### src/rtl/ps2_pkg.sv
// ps2_pkg: shared definitions for the PS/2 movement decoder.
//   - scancode constants for the prefix bytes and the keys of interest
//   - dir_t: game-core direction encoding
//   - ps2_state_t: prefix-tracking FSM states
//   - map_arrow(): scancode to direction lookup for the extended arrow keys
package ps2_pkg;

    localparam logic [7:0] SC_EXT   = 8'hE0;
    localparam logic [7:0] SC_BRK   = 8'hF0;
    localparam logic [7:0] SC_UP    = 8'h75;
    localparam logic [7:0] SC_LEFT  = 8'h6B;
    localparam logic [7:0] SC_DOWN  = 8'h72;
    localparam logic [7:0] SC_RIGHT = 8'h74;
    localparam logic [7:0] SC_SPACE = 8'h29;

    typedef enum logic [1:0] {
        DIR_BOTTOMLEFT  = 2'd0,
        DIR_BOTTOMRIGHT = 2'd1,
        DIR_TOPLEFT     = 2'd2,
        DIR_TOPRIGHT    = 2'd3
    } dir_t;

    typedef enum logic [1:0] {
        ST_IDLE    = 2'd0,
        ST_EXT     = 2'd1,
        ST_BRK     = 2'd2,
        ST_EXT_BRK = 2'd3
    } ps2_state_t;

    typedef struct packed {
        logic hit;
        dir_t dir;
    } dir_map_t;

    // The game board is isometric, so each arrow maps to a diagonal.
    function automatic dir_map_t map_arrow(input logic [7:0] sc);
        dir_map_t m;
        m.hit = 1'b1;
        m.dir = DIR_BOTTOMLEFT;
        case (sc)
            SC_UP:    m.dir = DIR_TOPLEFT;
            SC_LEFT:  m.dir = DIR_BOTTOMLEFT;
            SC_DOWN:  m.dir = DIR_BOTTOMRIGHT;
            SC_RIGHT: m.dir = DIR_TOPRIGHT;
            default:  m.hit = 1'b0;
        endcase
        return m;
    endfunction

endpackage

### src/rtl/move_fifo.sv
// move_fifo: small synchronous FIFO for queued movement commands.
// Ports:
//   clock, reset     - system clock, synchronous active-high reset
//   push, push_data  - write request and data
//   pop              - read request; ignored while empty
//   pop_data         - head entry, forced to 0 while empty
//   full, empty      - occupancy flags
//   overflow         - one-cycle pulse when a push is dropped
// A push into a full FIFO is accepted when a pop happens in the same cycle.
module move_fifo #(
    parameter int DEPTH = 4,
    parameter int WIDTH = 2
) (
    input  logic             clock,
    input  logic             reset,
    input  logic             push,
    input  logic [WIDTH-1:0] push_data,
    input  logic             pop,
    output logic [WIDTH-1:0] pop_data,
    output logic             full,
    output logic             empty,
    output logic             overflow
);

    localparam int PTR_W = $clog2(DEPTH);
    localparam int CNT_W = PTR_W + 1;

    logic [WIDTH-1:0] mem [DEPTH];
    logic [PTR_W-1:0] wr_ptr;
    logic [PTR_W-1:0] rd_ptr;
    logic [CNT_W-1:0] count;
    logic             do_pop;
    logic             do_push;

    assign empty    = (count == '0);
    assign full     = (count == CNT_W'(DEPTH));
    assign do_pop   = pop && !empty;
    assign do_push  = push && (!full || do_pop);
    assign pop_data = empty ? '0 : mem[rd_ptr];

    always_ff @(posedge clock) begin
        if (do_push) begin
            mem[wr_ptr] <= push_data;
        end
    end

    always_ff @(posedge clock) begin
        if (reset) begin
            wr_ptr   <= '0;
            rd_ptr   <= '0;
            count    <= '0;
            overflow <= 1'b0;
        end else begin
            overflow <= push && full && !do_pop;
            if (do_push) begin
                wr_ptr <= wr_ptr + PTR_W'(1);
            end
            if (do_pop) begin
                rd_ptr <= rd_ptr + PTR_W'(1);
            end
            case ({do_push, do_pop})
                2'b10:   count <= count + CNT_W'(1);
                2'b01:   count <= count - CNT_W'(1);
                default: count <= count;
            endcase
        end
    end

endmodule

### src/rtl/ps2_move_decoder.sv
// ps2_move_decoder: turns the PS/2 scancode stream into queued movement
// commands and an activate pulse for the game core.
// Ports:
//   clock, reset                    - system clock, synchronous active-high reset
//   received_data, received_data_en - scancode byte and its one-cycle strobe
//   cmd_ready                       - game core takes the head command
//   cmd_valid, cmd_dir              - head of the command queue
//   activate                        - one-cycle pulse on a space make
//   overflow                        - one-cycle pulse when a command is dropped
//   held_valid                      - a direction key is currently held
// Build option: define PS2_KEY_REPEAT_EN to add internal auto-repeat of the
// held direction (REPEAT_DELAY, then every REPEAT_PERIOD cycles).
//
// state      | meaning
// -----------+-----------------------------------------------
// ST_IDLE    | waiting for a prefix, or a plain make (space)
// ST_EXT     | E0 seen; next byte is an extended make or F0
// ST_BRK     | F0 seen; next byte is a plain break, ignored
// ST_EXT_BRK | E0 F0 seen; next byte is an extended break
module ps2_move_decoder
    import ps2_pkg::*;
#(
    parameter int FIFO_DEPTH    = 4,
    parameter int REPEAT_DELAY  = 25_000_000,
    parameter int REPEAT_PERIOD = 10_000_000
) (
    input  logic       clock,
    input  logic       reset,
    input  logic [7:0] received_data,
    input  logic       received_data_en,
    input  logic       cmd_ready,
    output logic       cmd_valid,
    output logic [1:0] cmd_dir,
    output logic       activate,
    output logic       overflow,
    output logic       held_valid
);

    if (FIFO_DEPTH < 2 || (FIFO_DEPTH & (FIFO_DEPTH - 1)) != 0) begin : g_bad_depth
        $error("ps2_move_decoder: FIFO_DEPTH must be a power of two >= 2");
    end
    if (REPEAT_DELAY < 2 || REPEAT_PERIOD < 1) begin : g_bad_repeat
        $error("ps2_move_decoder: REPEAT_DELAY must be >= 2, REPEAT_PERIOD >= 1");
    end

    ps2_state_t state_q, state_d;
    dir_map_t   amap;
    logic       make_hit;
    logic       brk_hit;
    logic       activate_d;
    logic       activate_q;
    logic       held_valid_q;
    dir_t       held_dir_q;
    logic       make_new;
    logic       brk_match;
    logic       push;
    dir_t       push_dir;
    logic       fifo_empty;
    logic       fifo_full;

    always_ff @(posedge clock) begin
        if (reset) begin
            state_q <= ST_IDLE;
        end else begin
            state_q <= state_d;
        end
    end

    always_comb begin
        state_d    = state_q;
        make_hit   = 1'b0;
        brk_hit    = 1'b0;
        activate_d = 1'b0;
        amap       = map_arrow(received_data);
        if (received_data_en) begin
            case (state_q)
                ST_IDLE: begin
                    if (received_data == SC_EXT) begin
                        state_d = ST_EXT;
                    end else if (received_data == SC_BRK) begin
                        state_d = ST_BRK;
                    end else if (received_data == SC_SPACE) begin
                        activate_d = 1'b1;
                    end
                end
                ST_EXT: begin
                    if (received_data == SC_BRK) begin
                        state_d = ST_EXT_BRK;
                    end else begin
                        state_d  = ST_IDLE;
                        make_hit = amap.hit;
                    end
                end
                ST_BRK: begin
                    state_d = ST_IDLE;
                end
                ST_EXT_BRK: begin
                    state_d = ST_IDLE;
                    brk_hit = amap.hit;
                end
                default: state_d = ST_IDLE;
            endcase
        end
    end

    // A make of the direction already held is a keyboard typematic repeat.
    assign make_new  = make_hit && !(held_valid_q && (held_dir_q == amap.dir));
    assign brk_match = brk_hit && held_valid_q && (held_dir_q == amap.dir);

    always_ff @(posedge clock) begin
        if (reset) begin
            held_valid_q <= 1'b0;
            held_dir_q   <= DIR_BOTTOMLEFT;
            activate_q   <= 1'b0;
        end else begin
            activate_q <= activate_d;
            if (make_new) begin
                held_valid_q <= 1'b1;
                held_dir_q   <= amap.dir;
            end else if (brk_match) begin
                held_valid_q <= 1'b0;
            end
        end
    end

`ifdef PS2_KEY_REPEAT_EN
    localparam int RPT_MAX = (REPEAT_DELAY > REPEAT_PERIOD) ? REPEAT_DELAY : REPEAT_PERIOD;
    localparam int RPT_W   = (RPT_MAX > 2) ? $clog2(RPT_MAX) : 1;
    // The make cycle itself and the terminal-count cycle both count toward
    // the delay, hence the load of DELAY-2 so the first repeat lands exactly
    // REPEAT_DELAY cycles after the make strobe.
    localparam logic [RPT_W-1:0] RPT_LOAD_DELAY  = RPT_W'(REPEAT_DELAY - 2);
    localparam logic [RPT_W-1:0] RPT_LOAD_PERIOD = RPT_W'(REPEAT_PERIOD - 1);

    logic [RPT_W-1:0] rpt_cnt_q;
    logic             rpt_fire;

    // A break arriving on the expiry cycle suppresses that last repeat.
    assign rpt_fire = held_valid_q && (rpt_cnt_q == '0) && !brk_match;

    always_ff @(posedge clock) begin
        if (reset) begin
            rpt_cnt_q <= '0;
        end else if (make_new) begin
            rpt_cnt_q <= RPT_LOAD_DELAY;
        end else if (!held_valid_q || brk_match) begin
            rpt_cnt_q <= '0;
        end else if (rpt_cnt_q == '0) begin
            rpt_cnt_q <= RPT_LOAD_PERIOD;
        end else begin
            rpt_cnt_q <= rpt_cnt_q - RPT_W'(1);
        end
    end

    // A fresh make takes priority over a coinciding repeat expiry.
    assign push     = make_new || rpt_fire;
    assign push_dir = make_new ? amap.dir : held_dir_q;
`else
    assign push     = make_new;
    assign push_dir = amap.dir;
`endif

    move_fifo #(
        .DEPTH (FIFO_DEPTH),
        .WIDTH (2)
    ) u_fifo (
        .clock     (clock),
        .reset     (reset),
        .push      (push),
        .push_data (push_dir),
        .pop       (cmd_ready),
        .pop_data  (cmd_dir),
        .full      (fifo_full),
        .empty     (fifo_empty),
        .overflow  (overflow)
    );

    assign cmd_valid  = !fifo_empty;
    assign activate   = activate_q;
    assign held_valid = held_valid_q;

endmodule

### config.mk
export PLATFORM = ihp-sg13g2
export DESIGN_NAME = ps2_move_decoder
export DESIGN_NICKNAME = d
export VERILOG_FILES = /design/src/rtl/ps2_pkg.sv /design/src/rtl/move_fifo.sv /design/src/rtl/ps2_move_decoder.sv
export SDC_FILE = /design/constraint.sdc
export NUM_CORES = 1
export LEC_CHECK = 0
export BUFFER_PORTS_ARGS = -buffer_cell sg13g2_buf_2
export CORE_ASPECT_RATIO = 1.5
export CORE_MARGIN = 35
export CORE_UTILIZATION = 45
export DETAILED_ROUTE_END_ITERATION = 10
export GPL_TIMING_DRIVEN = 0
export PLACE_DENSITY = 0.66
export SYNTH_ARGS = -nofsm -noshare
export SYNTH_HDL_FRONTEND = slang
export SYNTH_SLANG_ARGS = --single-unit
### constraint.sdc
create_clock -name clock -period 3.3 [get_ports clock]
set_input_delay 0.66 -clock clock [delete_from_list [all_inputs] [get_ports clock]]
set_output_delay 0.66 -clock clock [all_outputs]
set_load 0.1 [all_outputs]
### ihp-sg13g2_excerpts/config.mk
# From ihp-sg13g2/config.mk (excerpt)
# The design's config.mk overrides what is set with ?=.
export DONT_USE_CELLS += \
sg13g2_lgcp_1 \
sg13g2_sighold \
sg13g2_slgcp_1 \
sg13g2_dfrbp_2
export IO_PLACER_V ?= Metal2
export IO_PLACER_H ?= Metal3
export CORE_MARGIN ?= 17.5
export PLACE_DENSITY ?= 0.65
export MIN_ROUTING_LAYER    ?= Metal2
export MAX_ROUTING_LAYER    ?= Metal5
### ihp-sg13g2_excerpts/tech.lef
# From ihp-sg13g2/lef/sg13g2_tech.lef (excerpt)
LAYER Metal2
  TYPE ROUTING ;
  DIRECTION VERTICAL ;
  PITCH 0.48 ;
  WIDTH 0.20 ;
END Metal2
LAYER Metal3
  TYPE ROUTING ;
  DIRECTION HORIZONTAL ;
  PITCH 0.42 ;
  WIDTH 0.20 ;
END Metal3
LAYER Metal4
  TYPE ROUTING ;
  DIRECTION VERTICAL ;
  PITCH 0.48 ;
  WIDTH 0.20 ;
END Metal4
LAYER Metal5
  TYPE ROUTING ;
  DIRECTION HORIZONTAL ;
  PITCH 0.42 ;
  WIDTH 0.20 ;
END Metal5
# From ihp-sg13g2/lef/sg13g2_stdcell.lef (excerpt)
SITE CoreSite
  CLASS CORE ;
  SIZE 0.48 BY 3.78 ;
END CoreSite
### ihp-sg13g2_excerpts/setRC.tcl
# From ihp-sg13g2/setRC.tcl (excerpt)
# Resistance in kohm and capacitance in pF, per um of wire. Final timing uses extracted values instead.
set_layer_rc -layer Metal2 -resistance 2.53519E-03 -capacitance 1.69121E-04
set_layer_rc -layer Metal3 -resistance 1.54329E-03 -capacitance 1.82832E-04
set_layer_rc -layer Metal4 -resistance 6.31424E-04 -capacitance 1.66454E-04
set_layer_rc -layer Metal5 -resistance 6.84051E-04 -capacitance 8.57431E-05
set_wire_rc -signal -resistance 2.07259E-03 -capacitance 1.73072E-04
set_wire_rc -clock -resistance 2.48603E-03 -capacitance 1.44812E-04
### ihp-sg13g2_excerpts/cells.lib
/* Excerpt of the cell library that the flow read, with its values unchanged. It holds, for a
   selection of cell families, the type with the most instances after synthesis of run 1. It also
   covers part of the worst setup path after layout of run 1. Delay tables are given for some arcs
   of that path. Further tables are examples, with their first few index points only. Everything
   else is left out. */
/* ihp-sg13g2/lib/sg13g2_stdcell_typ_1p20V_25C.lib */
library (sg13g2_stdcell_typ_1p20V_25C) {
  delay_model : table_lookup;
  capacitive_load_unit (1,pf);
  leakage_power_unit : "1pW";
  time_unit : "1ns";
  voltage_unit : "1V";
  input_threshold_pct_fall : 50;
  input_threshold_pct_rise : 50;
  nom_temperature : 25;
  nom_voltage : 1.2;
  output_threshold_pct_fall : 50;
  output_threshold_pct_rise : 50;
  slew_lower_threshold_pct_fall : 20;
  slew_lower_threshold_pct_rise : 20;
  slew_upper_threshold_pct_fall : 80;
  slew_upper_threshold_pct_rise : 80;
  operating_conditions (sg13g2_stdcell_typ_1p20V_25C) {
    process : 1;
    temperature : 25;
    voltage : 1.2;
  }
  power_lut_template (POWER_7x7ds1) {
    variable_1 : input_transition_time;
    variable_2 : total_output_net_capacitance;
  }
  lu_table_template (TIMING_DELAY_7x7ds1) {
    variable_1 : input_net_transition;
    variable_2 : total_output_net_capacitance;
  }
  power_lut_template (passive_POWER_7x1ds1) {
    variable_1 : input_transition_time;
  }
  cell (sg13g2_and4_1) {
    area : 14.5152;
    pin (X) {
      direction : "output";
      function : "(A*B*C*D)";
      timing () {
        related_pin : "C";
        timing_sense : positive_unate;
        timing_type : combinational;
        cell_rise (TIMING_DELAY_7x7ds1) {
          index_1 ("0.0186, 0.0966, 0.174, 0.3294, 0.6408, 1.263, 2.5074");
          index_2 ("0.001, 0.0234, 0.039, 0.0648, 0.108, 0.18, 0.3");
          values ( \
            "0.135677, 0.218892, 0.264012, 0.336482, 0.456441, 0.65585, 0.988265", \
            "0.163985, 0.247489, 0.292928, 0.36531, 0.48539, 0.684994, 1.01794", \
            "0.185561, 0.270213, 0.315775, 0.388469, 0.508559, 0.708161, 1.04128", \
            "0.219531, 0.307341, 0.353256, 0.42628, 0.546785, 0.74646, 1.07889", \
            "0.270197, 0.363509, 0.410133, 0.483019, 0.603446, 0.803371, 1.13614", \
            "0.337828, 0.445484, 0.495133, 0.56716, 0.688023, 0.887675, 1.21953", \
            "0.431613, 0.562597, 0.6174, 0.694354, 0.817206, 1.01706, 1.35046" \
          );
        }
      }
    }
    pin (A) {
      direction : "input";
      capacitance : 0.00236977;
    }
    pin (B) {
      direction : "input";
      capacitance : 0.00249579;
    }
    pin (C) {
      direction : "input";
      capacitance : 0.00249119;
    }
    pin (D) {
      direction : "input";
      capacitance : 0.00249915;
    }
  }
  cell (sg13g2_buf_1) {
    area : 7.2576;
    pin (X) {
      direction : "output";
      function : "A";
      timing () {
        related_pin : "A";
        timing_sense : positive_unate;
        timing_type : combinational;
        cell_rise (TIMING_DELAY_7x7ds1) {
          index_1 ("0.0186, 0.0966, 0.174, 0.3294, 0.6408, 1.263, 2.5074");
          index_2 ("0.001, 0.0234, 0.039, 0.0648, 0.108, 0.18, 0.3");
          values ( \
            "0.0497009, 0.115315, 0.158891, 0.230819, 0.350969, 0.551218, 0.884669", \
            "0.0829743, 0.149228, 0.192875, 0.26469, 0.385024, 0.585176, 0.91895", \
            "0.103788, 0.170779, 0.214343, 0.286279, 0.406452, 0.606907, 0.940268", \
            "0.132908, 0.202704, 0.246186, 0.317797, 0.437829, 0.63809, 0.971759", \
            "0.172056, 0.249008, 0.292117, 0.363637, 0.483223, 0.683356, 1.01661", \
            "0.224761, 0.315172, 0.358203, 0.429152, 0.5489, 0.747993, 1.08054", \
            "0.295565, 0.406667, 0.45348, 0.525325, 0.64542, 0.845755, 1.1786" \
          );
        }
      }
    }
    pin (A) {
      direction : "input";
      capacitance : 0.00226339;
    }
  }
  cell (sg13g2_dfrbpq_1) {
    area : 48.9888;
    cell_leakage_power : 510.516;
    pin (Q) {
      direction : "output";
      function : "IQ";
    }
    pin (CLK) {
      direction : "input";
      capacitance : 0.00276968;
      internal_power () {
        rise_power (passive_POWER_7x1ds1) {
          index_1 ("0.0186, 0.0966, 0.174");
          values ( \
            "0.0110468, 0.0106605, 0.0106869" \
          );
        }
      }
    }
    pin (D) {
      direction : "input";
      capacitance : 0.00141962;
    }
    pin (RESET_B) {
      direction : "input";
      capacitance : 0.00508666;
    }
    ff (IQ,IQN) {
      clear : "RESET_B'";
      clocked_on : "CLK";
      next_state : "D";
    }
  }
  cell (sg13g2_inv_1) {
    area : 5.4432;
    cell_leakage_power : 63.0032;
    pin (Y) {
      direction : "output";
      function : "!(A)";
    }
    pin (A) {
      direction : "input";
      capacitance : 0.00286745;
    }
  }
  cell (sg13g2_nand2_1) {
    area : 7.2576;
    cell_leakage_power : 81.2456;
    pin (Y) {
      direction : "output";
      function : "!(A*B)";
    }
    pin (A) {
      direction : "input";
      capacitance : 0.00288593;
    }
    pin (B) {
      direction : "input";
      capacitance : 0.00297812;
    }
  }
  cell (sg13g2_nor2_1) {
    area : 7.2576;
    cell_leakage_power : 82.9235;
    pin (Y) {
      direction : "output";
      function : "!(A+B)";
    }
    pin (A) {
      direction : "input";
      capacitance : 0.00304068;
    }
    pin (B) {
      direction : "input";
      capacitance : 0.00291906;
    }
  }
  cell (sg13g2_nor2b_2) {
    area : 12.7008;
    pin (Y) {
      direction : "output";
      function : "!(A+!B_N)";
      timing () {
        related_pin : "B_N";
        timing_sense : positive_unate;
        timing_type : combinational;
        cell_rise (TIMING_DELAY_7x7ds1) {
          index_1 ("0.0186, 0.0966, 0.174, 0.3294, 0.6408, 1.263, 2.5074");
          index_2 ("0.001, 0.0468, 0.078, 0.1296, 0.216, 0.36, 0.6");
          values ( \
            "0.0785573, 0.213982, 0.30378, 0.452294, 0.700361, 1.11411, 1.80351", \
            "0.116584, 0.252127, 0.34221, 0.490906, 0.739416, 1.15316, 1.84362", \
            "0.14183, 0.278166, 0.368214, 0.51686, 0.765546, 1.17908, 1.86885", \
            "0.178896, 0.316831, 0.406917, 0.555457, 0.803968, 1.21797, 1.90772", \
            "0.230183, 0.372619, 0.462722, 0.611102, 0.859727, 1.27363, 1.96328", \
            "0.299348, 0.451771, 0.541562, 0.690273, 0.938432, 1.35275, 2.04218", \
            "0.39223, 0.563752, 0.653312, 0.801278, 1.05065, 1.46385, 2.15312" \
          );
        }
      }
    }
    pin (A) {
      direction : "input";
      capacitance : 0.00567165;
    }
    pin (B_N) {
      direction : "input";
      capacitance : 0.00268047;
    }
  }
  cell (sg13g2_o21ai_1) {
    area : 9.072;
    cell_leakage_power : 126.64;
    pin (Y) {
      direction : "output";
      function : "!((A1+A2)*B1)";
      internal_power () {
        related_pin : "B1";
        rise_power (POWER_7x7ds1) {
          index_1 ("0.0186, 0.0966, 0.174");
          index_2 ("0.001, 0.0234");
          values ( \
            "0.00172614, 0.00224959", \
            "0.00156982, 0.00200902", \
            "0.00172095, 0.00186158" \
          );
        }
      }
    }
    pin (A1) {
      direction : "input";
      capacitance : 0.00337155;
    }
    pin (A2) {
      direction : "input";
      capacitance : 0.0033406;
    }
    pin (B1) {
      direction : "input";
      capacitance : 0.00320963;
    }
  }
}
# Use of the excerpt's cells after synthesis of run 1
synth_cells_by_type:
  columns: ["cell_type", "n", "area_um2"]
  rows:
  - ["dfrbpq_1", 24, 1175.7]
  - ["nand2_1", 20, 145.2]
  - ["o21ai_1", 17, 154.2]
  - ["nor2_1", 12, 87.1]
  - ["inv_1", 9, 49.0]
  - ["and4_1", 4, 58.1]
  - ["buf_1", 3, 21.8]
  - ["nor2b_2", 2, 25.4]
  - ["types not in the excerpt (25)", 75, 928.9]
  - ["all cells", 166, 2645.3]

# Slew, load and delay along the final worst setup path of run 1
# Extracted parasitics: loads include the wires, and delays are computed at the effective capacitance, not at the whole load.
layout_launch:
  path_kind: "input to register"
  input_arrival_ns: 0.6600
layout_path_arcs:
  columns: ["cell_type", "arc", "edge_in_out", "input_wire_delay_ns", "input_slew_ns", "load_cap_pF", "cell_delay_ns"]
  rows:
  - ["buf_2", "A -> X", "rise -> rise", 0.0001, 0.0001, 0.0218, 0.0788]
  - ["nor2b_2", "B_N -> Y", "rise -> rise", 0.0001, 0.0535, 0.0162, 0.1405]
  - ["nand3_1", "C -> Y", "rise -> fall", 0.0002, 0.0836, 0.0196, 0.1948]
  - ["a22oi_1", "A1 -> Y", "fall -> rise", 0.0001, 0.1828, 0.0040, 0.1198]
  - ["and4_1", "C -> X", "rise -> rise", 0.0000, 0.0742, 0.0094, 0.1870]
  - ["buf_8", "A -> X", "rise -> rise", 0.0001, 0.0615, 0.0068, 0.0789]
  - ["buf_1", "A -> X", "rise -> rise", 0.0000, 0.0192, 0.0533, 0.1979]
  - ["buf_16", "A -> X", "rise -> rise", 0.0019, 0.2216, 0.0249, 0.1338]
  - ["buf_1", "A -> X", "rise -> rise", 0.0004, 0.0299, 0.0377, 0.1600]
  - ["nand2_1", "B -> Y", "rise -> fall", 0.0004, 0.1589, 0.0094, 0.1156]
  - ["o21ai_1", "A2 -> Y", "fall -> rise", 0.0000, 0.0778, 0.0042, 0.1042]
  - ["a21oi_1", "A2 -> Y", "rise -> fall", 0.0000, 0.0842, 0.0030, 0.0772]
layout_capture:
  t_arrival_ns: 2.2520
  t_required_ns: 3.3672
  slack_ns: 1.1152

==> impl_metrics.yaml, run 1 <==
outcome:
  status: "complete, no violations"
logic_synthesis:
  yosysSeqAreaShare_pct: 44.4
  syn_area_sq_mm: 0.00265
  synth_comb_area_leader: "simple AND/OR/NAND/NOR gates"
  synth_cells: 166
  synthXorXnorAreaFrac_pct: 2.74
  ys_ff_latch: 24
  synthSimpleGateAreaFrac_pct: 32.8
  ys_warn_count: 1
  synth_compound_area_share_pct: 9.19
  synth_cell_types: 33
  synthMuxAreaShare_pct: 4.94
  syn_avg_cell_area_sq_um: 15.9
pwr:
  power_density_mw_per_mm2: 173
  power_frac_clock_pct: 21.7
  power_switching_mw: 0.0747
  internal-power_mw: 0.457
  netSwitchingFraction_pct: 14.0
  ir_drop_uv: 1490
  leakagePower_nw: 174
  power_frac_comb_pct: 4.6
  p_seq_share_pct: 73.7
cells_and_area:
  layout-drive-gt1-share_pct: 13.0
  syn_to_final_growth_pct: 16.2
  nets: 230
  stdcell_count: 216
  fin_util_pct: 54.3
  diodes: 0
timing:
  drv_fanout: 0
  rsz0062_at_grt: "false"
  timing.slew.headroom_pct: 88.2
  fmax_mhz: 458
  finalSetupTns_ns: 0
  period_needed_ns: 2.18
  finalCritPeriodShare_pct: 66.2
  finalClockSkew_ns: 0.00325
  drv_slew: 0
  tightestPinTransition_ns: 0.297
  finalSetupViolCount: 0
  fin_hold_ws_ns: 0.287
  hold_violations: 0
global_routing:
  grt_overflow_total: 0
  grt_pass1_wl_mm: 7.34
  grt_max_degree: 9
  antenna_found_initial: 0
  grt_usage_pct: 3.03
  grt_pass1_vias: 1213
die:
  fp-row-count: 24
  nWellTaps: 0
  fp.coreArea_sq_mm: 0.00566
  io-pin-count: 18
  die_h_microns: 164
  die_area_sq_mm: 0.0217
  die_x_microns: 133
  start_util_pct: 46.7
min_path:
  hold_path_class: "reg -> reg"
  min_path_cells: 2
setup_path:
  cp_top_family: "buffers and inverters"
  r2r_cells: 11
  critPathLaunchType: "primary input"
  end_kind: "flip-flop"
  critPathMaxStageDelay_ns: 0.20
  critPathArrivalTime_ns: 2.25
  cp.required_ns: 3.37
  path_cells: "buf_2, nor2b_2, nand3_1, a22oi_1, and4_1, buf_8, buf_1, buf_16, buf_1, nand2_1, o21ai_1, a21oi_1"
  critical_path_buf_inv_count: 5
  crit_path_frequent_cell: "buf_1"
  worst-path-stages: 12
  crit_type: "in -> reg"
  slowest_stage: "buf_1"
  crit_fanout: 8
drt:
  ant_nets: 0
  vias_per_cell: 5.69
  wirelength_mm: 4.72
  via_count: 1229
  drtPass1Iterations: 4
  drt_iter0_drc: 83
  drt-wirelength-per-cell_microns: 21.8
  drc: 0
clock_tree:
  clk_pin_slew_ns: 0.04
  clk_latency_ns: 0.19
  cts_tree: "done"
  clock-sinks: 24
  cts_buffers: 5
  clockBufferDepth: 2
  htreeDepth: 2
  root_buffer: "buf_4"
  ctsHoldBuffers: 0
  cts_setup_buffers: 0
  cts-resized-gates: 0
flow_run:
  max_cap_viol_count: 0
placement:
  routabilityCongestion: 0.505
  portBuffers: 16
  dp_cells: 211
  hpwlAfterDp_mm: 3.91
==> final cells by class <==
class,count,area (sq um)
multi-input cells,126,1310
clock buffers,5,72.6
plain buffers,6,99.8
flip-flops and latches,24,1180
tie cells,24,174
repair buffers,22,189
inverters,9,49.0
fillers,322,2590
==> metal layers <==
metal	vias up	track usage, %	wire, microns
Metal4	0	0	84
Metal1	686	-	-
Metal5	-	0	0
Metal2	529	8.15	2780
Metal3	14	4.41	1860
==> cells in the final DEF, fill, tap and decap left out, types with 6 or more instances in the layout <==
cell,instances
a21oi_1,6
buf_1,9
buf_2,17
dfrbpq_1,24
inv_1,9
nand2_1,20
nand2b_1,7
nand4_1,9
nor2_1,12
o21ai_1,17
tiehi,24
==> tightest hold or removal path, stage by stage (launching register included) <==
cell and delay [ns]:
dfrbpq_1 0.18, nand2_1 0.04, o21ai_1 0.04
==> per-stage QoR <==
stage / setup WS, ns / area (sq um) / power [mW]
3_3_place_gp: 1.25 / 2960 / 0.421
3_5_place_dp: 0.926 / 3000 / 0.422
6_report: 1.12 / 3070 / 0.532
4_1_cts: 1.13 / 3070 / 0.537
2_1_floorplan: 1.41 / 2810 / 0.411
5_1_grt: 0.980 / 3070 / 0.550
==> state kept, by name, indices dropped and copies added (netlist names), named ones only <==
register / flops
held_dir_q: 2
held_valid: 1
u_fifo.rd_ptr: 2
activate: 1
u_fifo.overflow: 1
u_fifo.wr_ptr: 2
state_q: 2
u_fifo.count: 3
u_fifo.mem: 8
==> path summary, 6_finish.rpt <==
path / from / to / slack, ns
worst max-delay path: received_data[6] / u_fifo.wr_ptr[1] / 1.12
worst min register to register: u_fifo.mem[1][1] / u_fifo.mem[1][1] / 0.29
worst min-delay path: u_fifo.mem[1][1] / u_fifo.mem[1][1] / 0.29
worst max register to register: state_q[0] / u_fifo.wr_ptr[1] / 1.49
==> synth_stat cells <==
library cell / n / share of area (%)
or2_1: 1 / 0.34
a22oi_1: 2 / 0.82
nor2b_1: 4 / 1.4
nand2_1: 20 / 5.5
buf_2: 1 / 0.34
buf_16: 1 / 1.7
or2_2: 1 / 0.41
inv_1: 9 / 1.9
tiehi: 1 / 0.27
nand4_1: 9 / 3.7
and3_1: 5 / 2.4
mux4_1: 2 / 2.9
a21o_1: 1 / 0.48
nor2_1: 12 / 3.3
nor3_1: 5 / 1.7
nand2b_1: 7 / 2.4
or4_1: 3 / 1.6
nand3_1: 4 / 1.4
or3_1: 1 / 0.48
nand3b_1: 3 / 1.4
or3_2: 1 / 0.55
mux2_1: 3 / 2.1
and2_1: 4 / 1.4
nor2b_2: 2 / 0.96
a21oi_1: 6 / 2.1
buf_1: 3 / 0.82
dfrbpq_1: 24 / 44
and4_1: 4 / 2.2
o21ai_1: 17 / 5.8
xor2_1: 3 / 1.6
nor4_1: 4 / 1.6
xnor2_1: 2 / 1.1
buf_8: 1 / 0.89
==> logic make-up (layout without fill, tap and decap cells) <==
kind of cell | Yosys count | count (layout)
simple gates | 90 | 90
compound gates | 26 | 26
flops | 24 | 24
buf+inv | 15 | 42
xor+xnor | 5 | 5
mux | 5 | 5
other cells | 1 | 24
==> power groups by stage <==
| stage | combinational [mW] | clock (mW) | sequential, mW |
|---|---|---|---|
| 6_report | 0.0247 | 0.115 | 0.392 |
| 5_1_grt | 0.0275 | 0.131 | 0.392 |
| 4_1_cts | 0.0241 | 0.121 | 0.392 |
| 3_5_place_dp | 0.0241 | 0 | 0.397 |
| 3_3_place_gp | 0.0232 | 0 | 0.397 |
| 2_1_floorplan | 0.0135 | 0 | 0.397 |
Power figures use the tool's default switching activity.
==> run 2, diff against run 1 <==
--- a/config.mk
+++ b/config.mk
@@ -11,7 +11,7 @@
 export CORE_UTILIZATION = 45
 export DETAILED_ROUTE_END_ITERATION = 10
 export GPL_TIMING_DRIVEN = 0
-export PLACE_DENSITY = 0.66
+export PLACE_DENSITY = 0.69
 export SYNTH_ARGS = -nofsm -noshare
 export SYNTH_HDL_FRONTEND = slang
 export SYNTH_SLANG_ARGS = --single-unit
==> constraint.sdc (replaced) <==
create_clock -name clock -period 1.9 [get_ports clock]
set_input_delay 0.38 -clock clock [delete_from_list [all_inputs] [get_ports clock]]
set_output_delay 0.38 -clock clock [all_outputs]
set_load 0.1 [all_outputs]
==> run 2 against run 1 <==
Setup slack worse by 0.97 ns. Final area rose by 0.83%. Combinational power rose by 77%. Cell count rose by 1.4%. Clock skew fell by 0.00090 ns. Die area did not move. Critical path depth did not move. Utilization up 0.45 points. Sequential power up 74%. Non-clock buffer count is 3 higher. Total power grew 74%. Global-route usage increased by 0.15 points. Critical endpoint unchanged. Largest cell class unchanged. Largest power group unchanged.
==> impl_metrics.yaml, run 2 (synthesis results as in run 1) <==
die:
  start_util_pct: 46.7
  nWellTaps: 0
  fp.coreArea_sq_mm: 0.00566
  fp-row-count: 24
  io-pin-count: 18
  die_h_microns: 164
  die_x_microns: 133
  die_area_sq_mm: 0.0217
pwr:
  total_power_mw: 0.927
  ir_drop_uv: 2130
  power_density_mw_per_mm2: 299
  leakagePower_nw: 171
timing:
  hold_violations: 0
  drv_slew: 0
  fmax_mhz: 569
  finalSetupViolCount: 0
  drv_fanout: 0
  finalClockSkew_ns: 0.00235
  rsz0062_at_grt: "false"
  tightestPinTransition_ns: 0.308
  finalSetupTns_ns: 0
  timing.slew.headroom_pct: 87.7
  period_needed_ns: 1.76
  finalCritPeriodShare_pct: 92.5
drt:
  via_count: 1293
  ant_nets: 0
  wl_metal4_microns: 85
  drt-wirelength-per-cell_microns: 22.7
  drt_iter0_drc: 83
  drtPass1Iterations: 4
  metal2_length_mm: 2.94
  drc: 0
  vias_per_cell: 5.90
  wirelength_mm: 4.96
  wl_metal3_mm: 1.94
setup_path:
  crit_type: "in -> reg"
  crit_path_frequent_cell: "buf_2"
  critPathLaunchType: "primary input"
  critPathMaxStageDelay_ns: 0.21
  crit_fanout: 8
  cp_top_family: "simple AND/OR/NAND/NOR gates"
  cp.required_ns: 1.97
  critPathArrivalTime_ns: 1.83
  end_kind: "flip-flop"
  path_cells: "buf_2, nor2b_1, nand4_1, o21ai_1, and4_1, buf_8, buf_2, buf_16, buf_2, nand2_1, o21ai_1, a21oi_1"
  critical_path_buf_inv_count: 5
  slowest_stage: "and4_1"
cells_and_area:
  reg_top3: "u_fifo.mem: 8 flops, u_fifo.count: 3 flops"
  largest_reg_flops: 8
  fin_area_sq_mm: 0.00310
  diodes: 0
  multi_input_area_sq_mm: 0.00131
  layout-drive-gt1-share_pct: 13.7
  syn_to_final_growth_pct: 17.1
  largest_register: "u_fifo.mem"
  nets: 233
  final_cell_mix: "24 x dfrbpq_1, 24 x tiehi, 20 x nand2_1, 19 x buf_2, 17 x o21ai_1"
  fillers: 332
  seq_area_sq_mm: 0.00118
global_routing:
  grt_pass1_vias: 1279
  grt_max_degree: 9
  grt_overflow_total: 0
  grt_pass1_wl_mm: 7.96
  grt_usage_pct: 3.18
  antenna_found_initial: 0
clock_tree:
  ctsHoldBuffers: 0
  cts_buffers: 5
  root_buffer: "buf_4"
  cts_tree: "done"
  clock-sinks: 24
  clk_latency_ns: 0.19
  clk_pin_slew_ns: 0.05
  clockBufferDepth: 2
  htreeDepth: 2
outcome:
  status: "complete, no violations"
placement:
  dpl_cell_area_sq_mm: 0.00300
  hpwlAfterDp_mm: 4.09
  portBuffers: 16
  routabilityCongestion: 0.504
flow_run:
  max_cap_viol_count: 0
min_path:
  hold_path_class: "reg -> reg"
[run 2: changes by cell type in the layout (fill, tap and decap cells not counted), sizes merged]
cell,change
buf,+3
[run 2: power breakdown]
group	switching (mW)	internal (mW)
clock network	0.105	0.0970
registers	0.0000520	0.681
logic	0.0271	0.0165
[run 2: worst reg2reg max path, delay by kind of cell (launching register included)]
kind / cells / stage delay [ns]
AOI/OAI and AO/OA: 3 / 0.31
buffers and inverters: 4 / 0.45
DFF: 1 / 0.25
and+or+nand+nor: 4 / 0.56
[run 2: layer usage]
metal   global-route usage, %  share of wire (%)
Metal2                   8.80                 59
Metal3                   4.45                 39
Metal4                      0                1.7
Metal5                      0                  0
[run 2: final timing paths]
path | from | to | slack, ns | cells past startpoint
max | received_data[1] | u_fifo.wr_ptr[1] | 0.14 | 12
min | u_fifo.mem[0][1] | u_fifo.mem[0][1] | 0.29 | 2
max reg2reg | state_q[0] | u_fifo.wr_ptr[1] | 0.22 | 11
min reg2reg | u_fifo.mem[0][1] | u_fifo.mem[0][1] | 0.29 | 2
[run 2: area by class of cell]
class                      instances  area share [%]
inverter                           9            1.58
clock buffer                       5            2.34
buffer                             6            3.22
multi-input combinational        126            42.4
timing repair buffer              25            6.91
tie                               24            5.62
sequential                        24            37.9
[run 2: per-stage QoR]
stage	util [%]	hold slack (ns)	std cells	worst slack (ns)
finish	54.7	0.289	219	0.142
CTS	54.3	0.289	216	0.0946
global route	54.7	0.311	219	0.0149
global placement	52.2	0.272	205	0.132
detailed placement	53.0	0.277	211	-0.208
floorplan	-	0.262	189	0.294
[run 2: repair_timing]
action	CTS	global route
resized for setup	1	1
setup buffers	0	3
endpoints found under the setup margin	2	7
pin swaps	0	1
==> run 3, diff against run 2 <==
--- a/config.mk
+++ b/config.mk
@@ -5,6 +5,7 @@
 export SDC_FILE = /design/constraint.sdc
 export NUM_CORES = 1
 export LEC_CHECK = 0
+export ABC_CLOCK_PERIOD_IN_PS = 1900
 export BUFFER_PORTS_ARGS = -buffer_cell sg13g2_buf_2
 export CORE_ASPECT_RATIO = 1.5
 export CORE_MARGIN = 35
@@ -12,6 +13,7 @@
 export DETAILED_ROUTE_END_ITERATION = 10
 export GPL_TIMING_DRIVEN = 0
 export PLACE_DENSITY = 0.69
+export RECOVER_POWER = 25
 export SYNTH_ARGS = -nofsm -noshare
 export SYNTH_HDL_FRONTEND = slang
 export SYNTH_SLANG_ARGS = --single-unit
==> run 3 against run 2 <==
Clock skew is essentially flat. Clock power barely moved. Combinational power barely moved. Routed wire length down 0.26%. Utilization shrank 0.096 points. Setup slack barely moved. Critical path depth stayed put. Sequential power hardly changed. Non-clock buffer count stayed put. First-iteration DRC count up 1.2%. Via count barely moved.
==> impl_metrics.yaml, run 3 (synthesis results as in run 1) <==
flow_run:
  max_cap_viol_count: 0
cells_and_area:
  syn_to_final_growth_pct: 16.9
  largest_reg_flops: 8
  fin_util_pct: 54.6
  nets: 233
  multi_input_area_sq_mm: 0.00131
  layout-drive-gt1-share_pct: 12.3
  largest_register: "u_fifo.mem"
  fillers: 334
  reg_top3: "u_fifo.mem: 8 flops, u_fifo.count: 3 flops"
  diodes: 0
  final_cell_mix: "24 x dfrbpq_1, 24 x tiehi, 20 x nand2_1, 17 x o21ai_1, 16 x buf_2"
  seq_area_sq_mm: 0.00118
die:
  die_x_microns: 133
  nWellTaps: 0
  die_h_microns: 164
  io-pin-count: 18
  start_util_pct: 46.7
  fp.coreArea_sq_mm: 0.00566
  fp-row-count: 24
  die_area_sq_mm: 0.0217
timing:
  finalSetupViolCount: 0
  fin_hold_ws_ns: 0.289
  rsz0062_at_grt: "false"
  setup_ws_ns: 0.142
  fmax_mhz: 569
  tightestPinTransition_ns: 0.431
  drv_fanout: 0
  timing.slew.headroom_pct: 82.8
  finalClockSkew_ns: 0.00235
  finalCritPeriodShare_pct: 92.5
  period_needed_ns: 1.76
  hold_violations: 0
  drv_slew: 0
pwr:
  power_density_mw_per_mm2: 300
  ir_drop_uv: 2130
  leakagePower_nw: 171
  total_power_mw: 0.927
global_routing:
  grt_max_degree: 9
  grt_usage_pct: 3.18
  antenna_found_initial: 0
  grt_pass1_vias: 1279
  grt_pass1_wl_mm: 7.96
  grt_overflow_total: 0
drt:
  via_count: 1294
  vias_per_cell: 5.91
  drt_iter0_drc: 84
  drt-wirelength-per-cell_microns: 22.6
  drtPass1Iterations: 4
  drc: 0
  wirelength_mm: 4.95
  ant_nets: 0
placement:
  hpwlAfterDp_mm: 4.09
  portBuffers: 16
  place_ws_ns: -0.208
  routabilityCongestion: 0.504
setup_path:
  cp.required_ns: 1.97
  crit_type: "in -> reg"
  critPathArrivalTime_ns: 1.83
  critPathLaunchType: "primary input"
  crit_fanout: 8
  end_kind: "flip-flop"
  reg2reg_slack_ns: 0.22
clock_tree:
  clockBufferDepth: 2
  cts_buffers: 5
  clock-sinks: 24
  htreeDepth: 2
  cts_tree: "done"
  clk_pin_slew_ns: 0.05
  ctsHoldBuffers: 0
  clk_latency_ns: 0.19
  root_buffer: "buf_4"
outcome:
  status: "complete, no violations"
min_path:
  hold_path_class: "reg -> reg"
-- run 3: worst paths after layout --
check	start	end	cells past startpoint
worst min-delay path	u_fifo.mem[0][1]	u_fifo.mem[0][1]	2
worst max-delay path	received_data[1]	u_fifo.wr_ptr[1]	12
worst max register to register	state_q[0]	u_fifo.wr_ptr[1]	11
worst min register to register	u_fifo.mem[0][1]	u_fifo.mem[0][1]	2
-- run 3: layout make-up --
cell class	count	area share, %
tie	24	5.63
inverter	9	1.58
multi-input combinational	126	42.5
clock buffer	5	2.35
sequential	24	38.0
timing repair buffer	25	6.74
buffer	6	3.23
-- run 3: power breakdown --
group | internal [mW] | switching (mW) | total [mW]
Clock | 0.0970 | 0.105 | 0.202
Combinational | 0.0163 | 0.0271 | 0.0434
Sequential | 0.681 | 0.0000518 | 0.681
-- run 3: repair_timing --
item | in CTS | in global routing
setup buffers | 0 | 3
pin swaps | 0 | 1
gates resized for setup | 1 | 1
setup endpoints to repair | 2 | 7
-- run 3: metrics by stage --
| stage | area [sq um] | setup TNS (ns) | std cells |
|---|---|---|---|
| 6_report | 3090 | 0 | 219 |
| 3_3_place_gp | 2960 | 0 | 205 |
| 4_1_cts | 3080 | 0 | 216 |
| 2_1_floorplan | 2810 | 0 | 189 |
| 5_1_grt | 3090 | 0 | 219 |
| 3_5_place_dp | 3000 | -1.51 | 211 |
-- run 3: worst max-delay path, cell delays in order --
cell	delay, ns
buf_2	0.08
nor2b_1	0.17
nand4_1	0.13
o21ai_1	0.14
and4_1	0.21
buf_8	0.08
buf_2	0.14
buf_16	0.11
buf_2	0.12
nand2_1	0.10
o21ai_1	0.10
a21oi_1	0.07
-- run 3: metal layers --
layer / routed length [microns] / GRT usage [%]
Metal3: 1930 / 4.45
Metal5: 0 / 0
Metal4: 94 / 0
Metal2: 2920 / 8.80
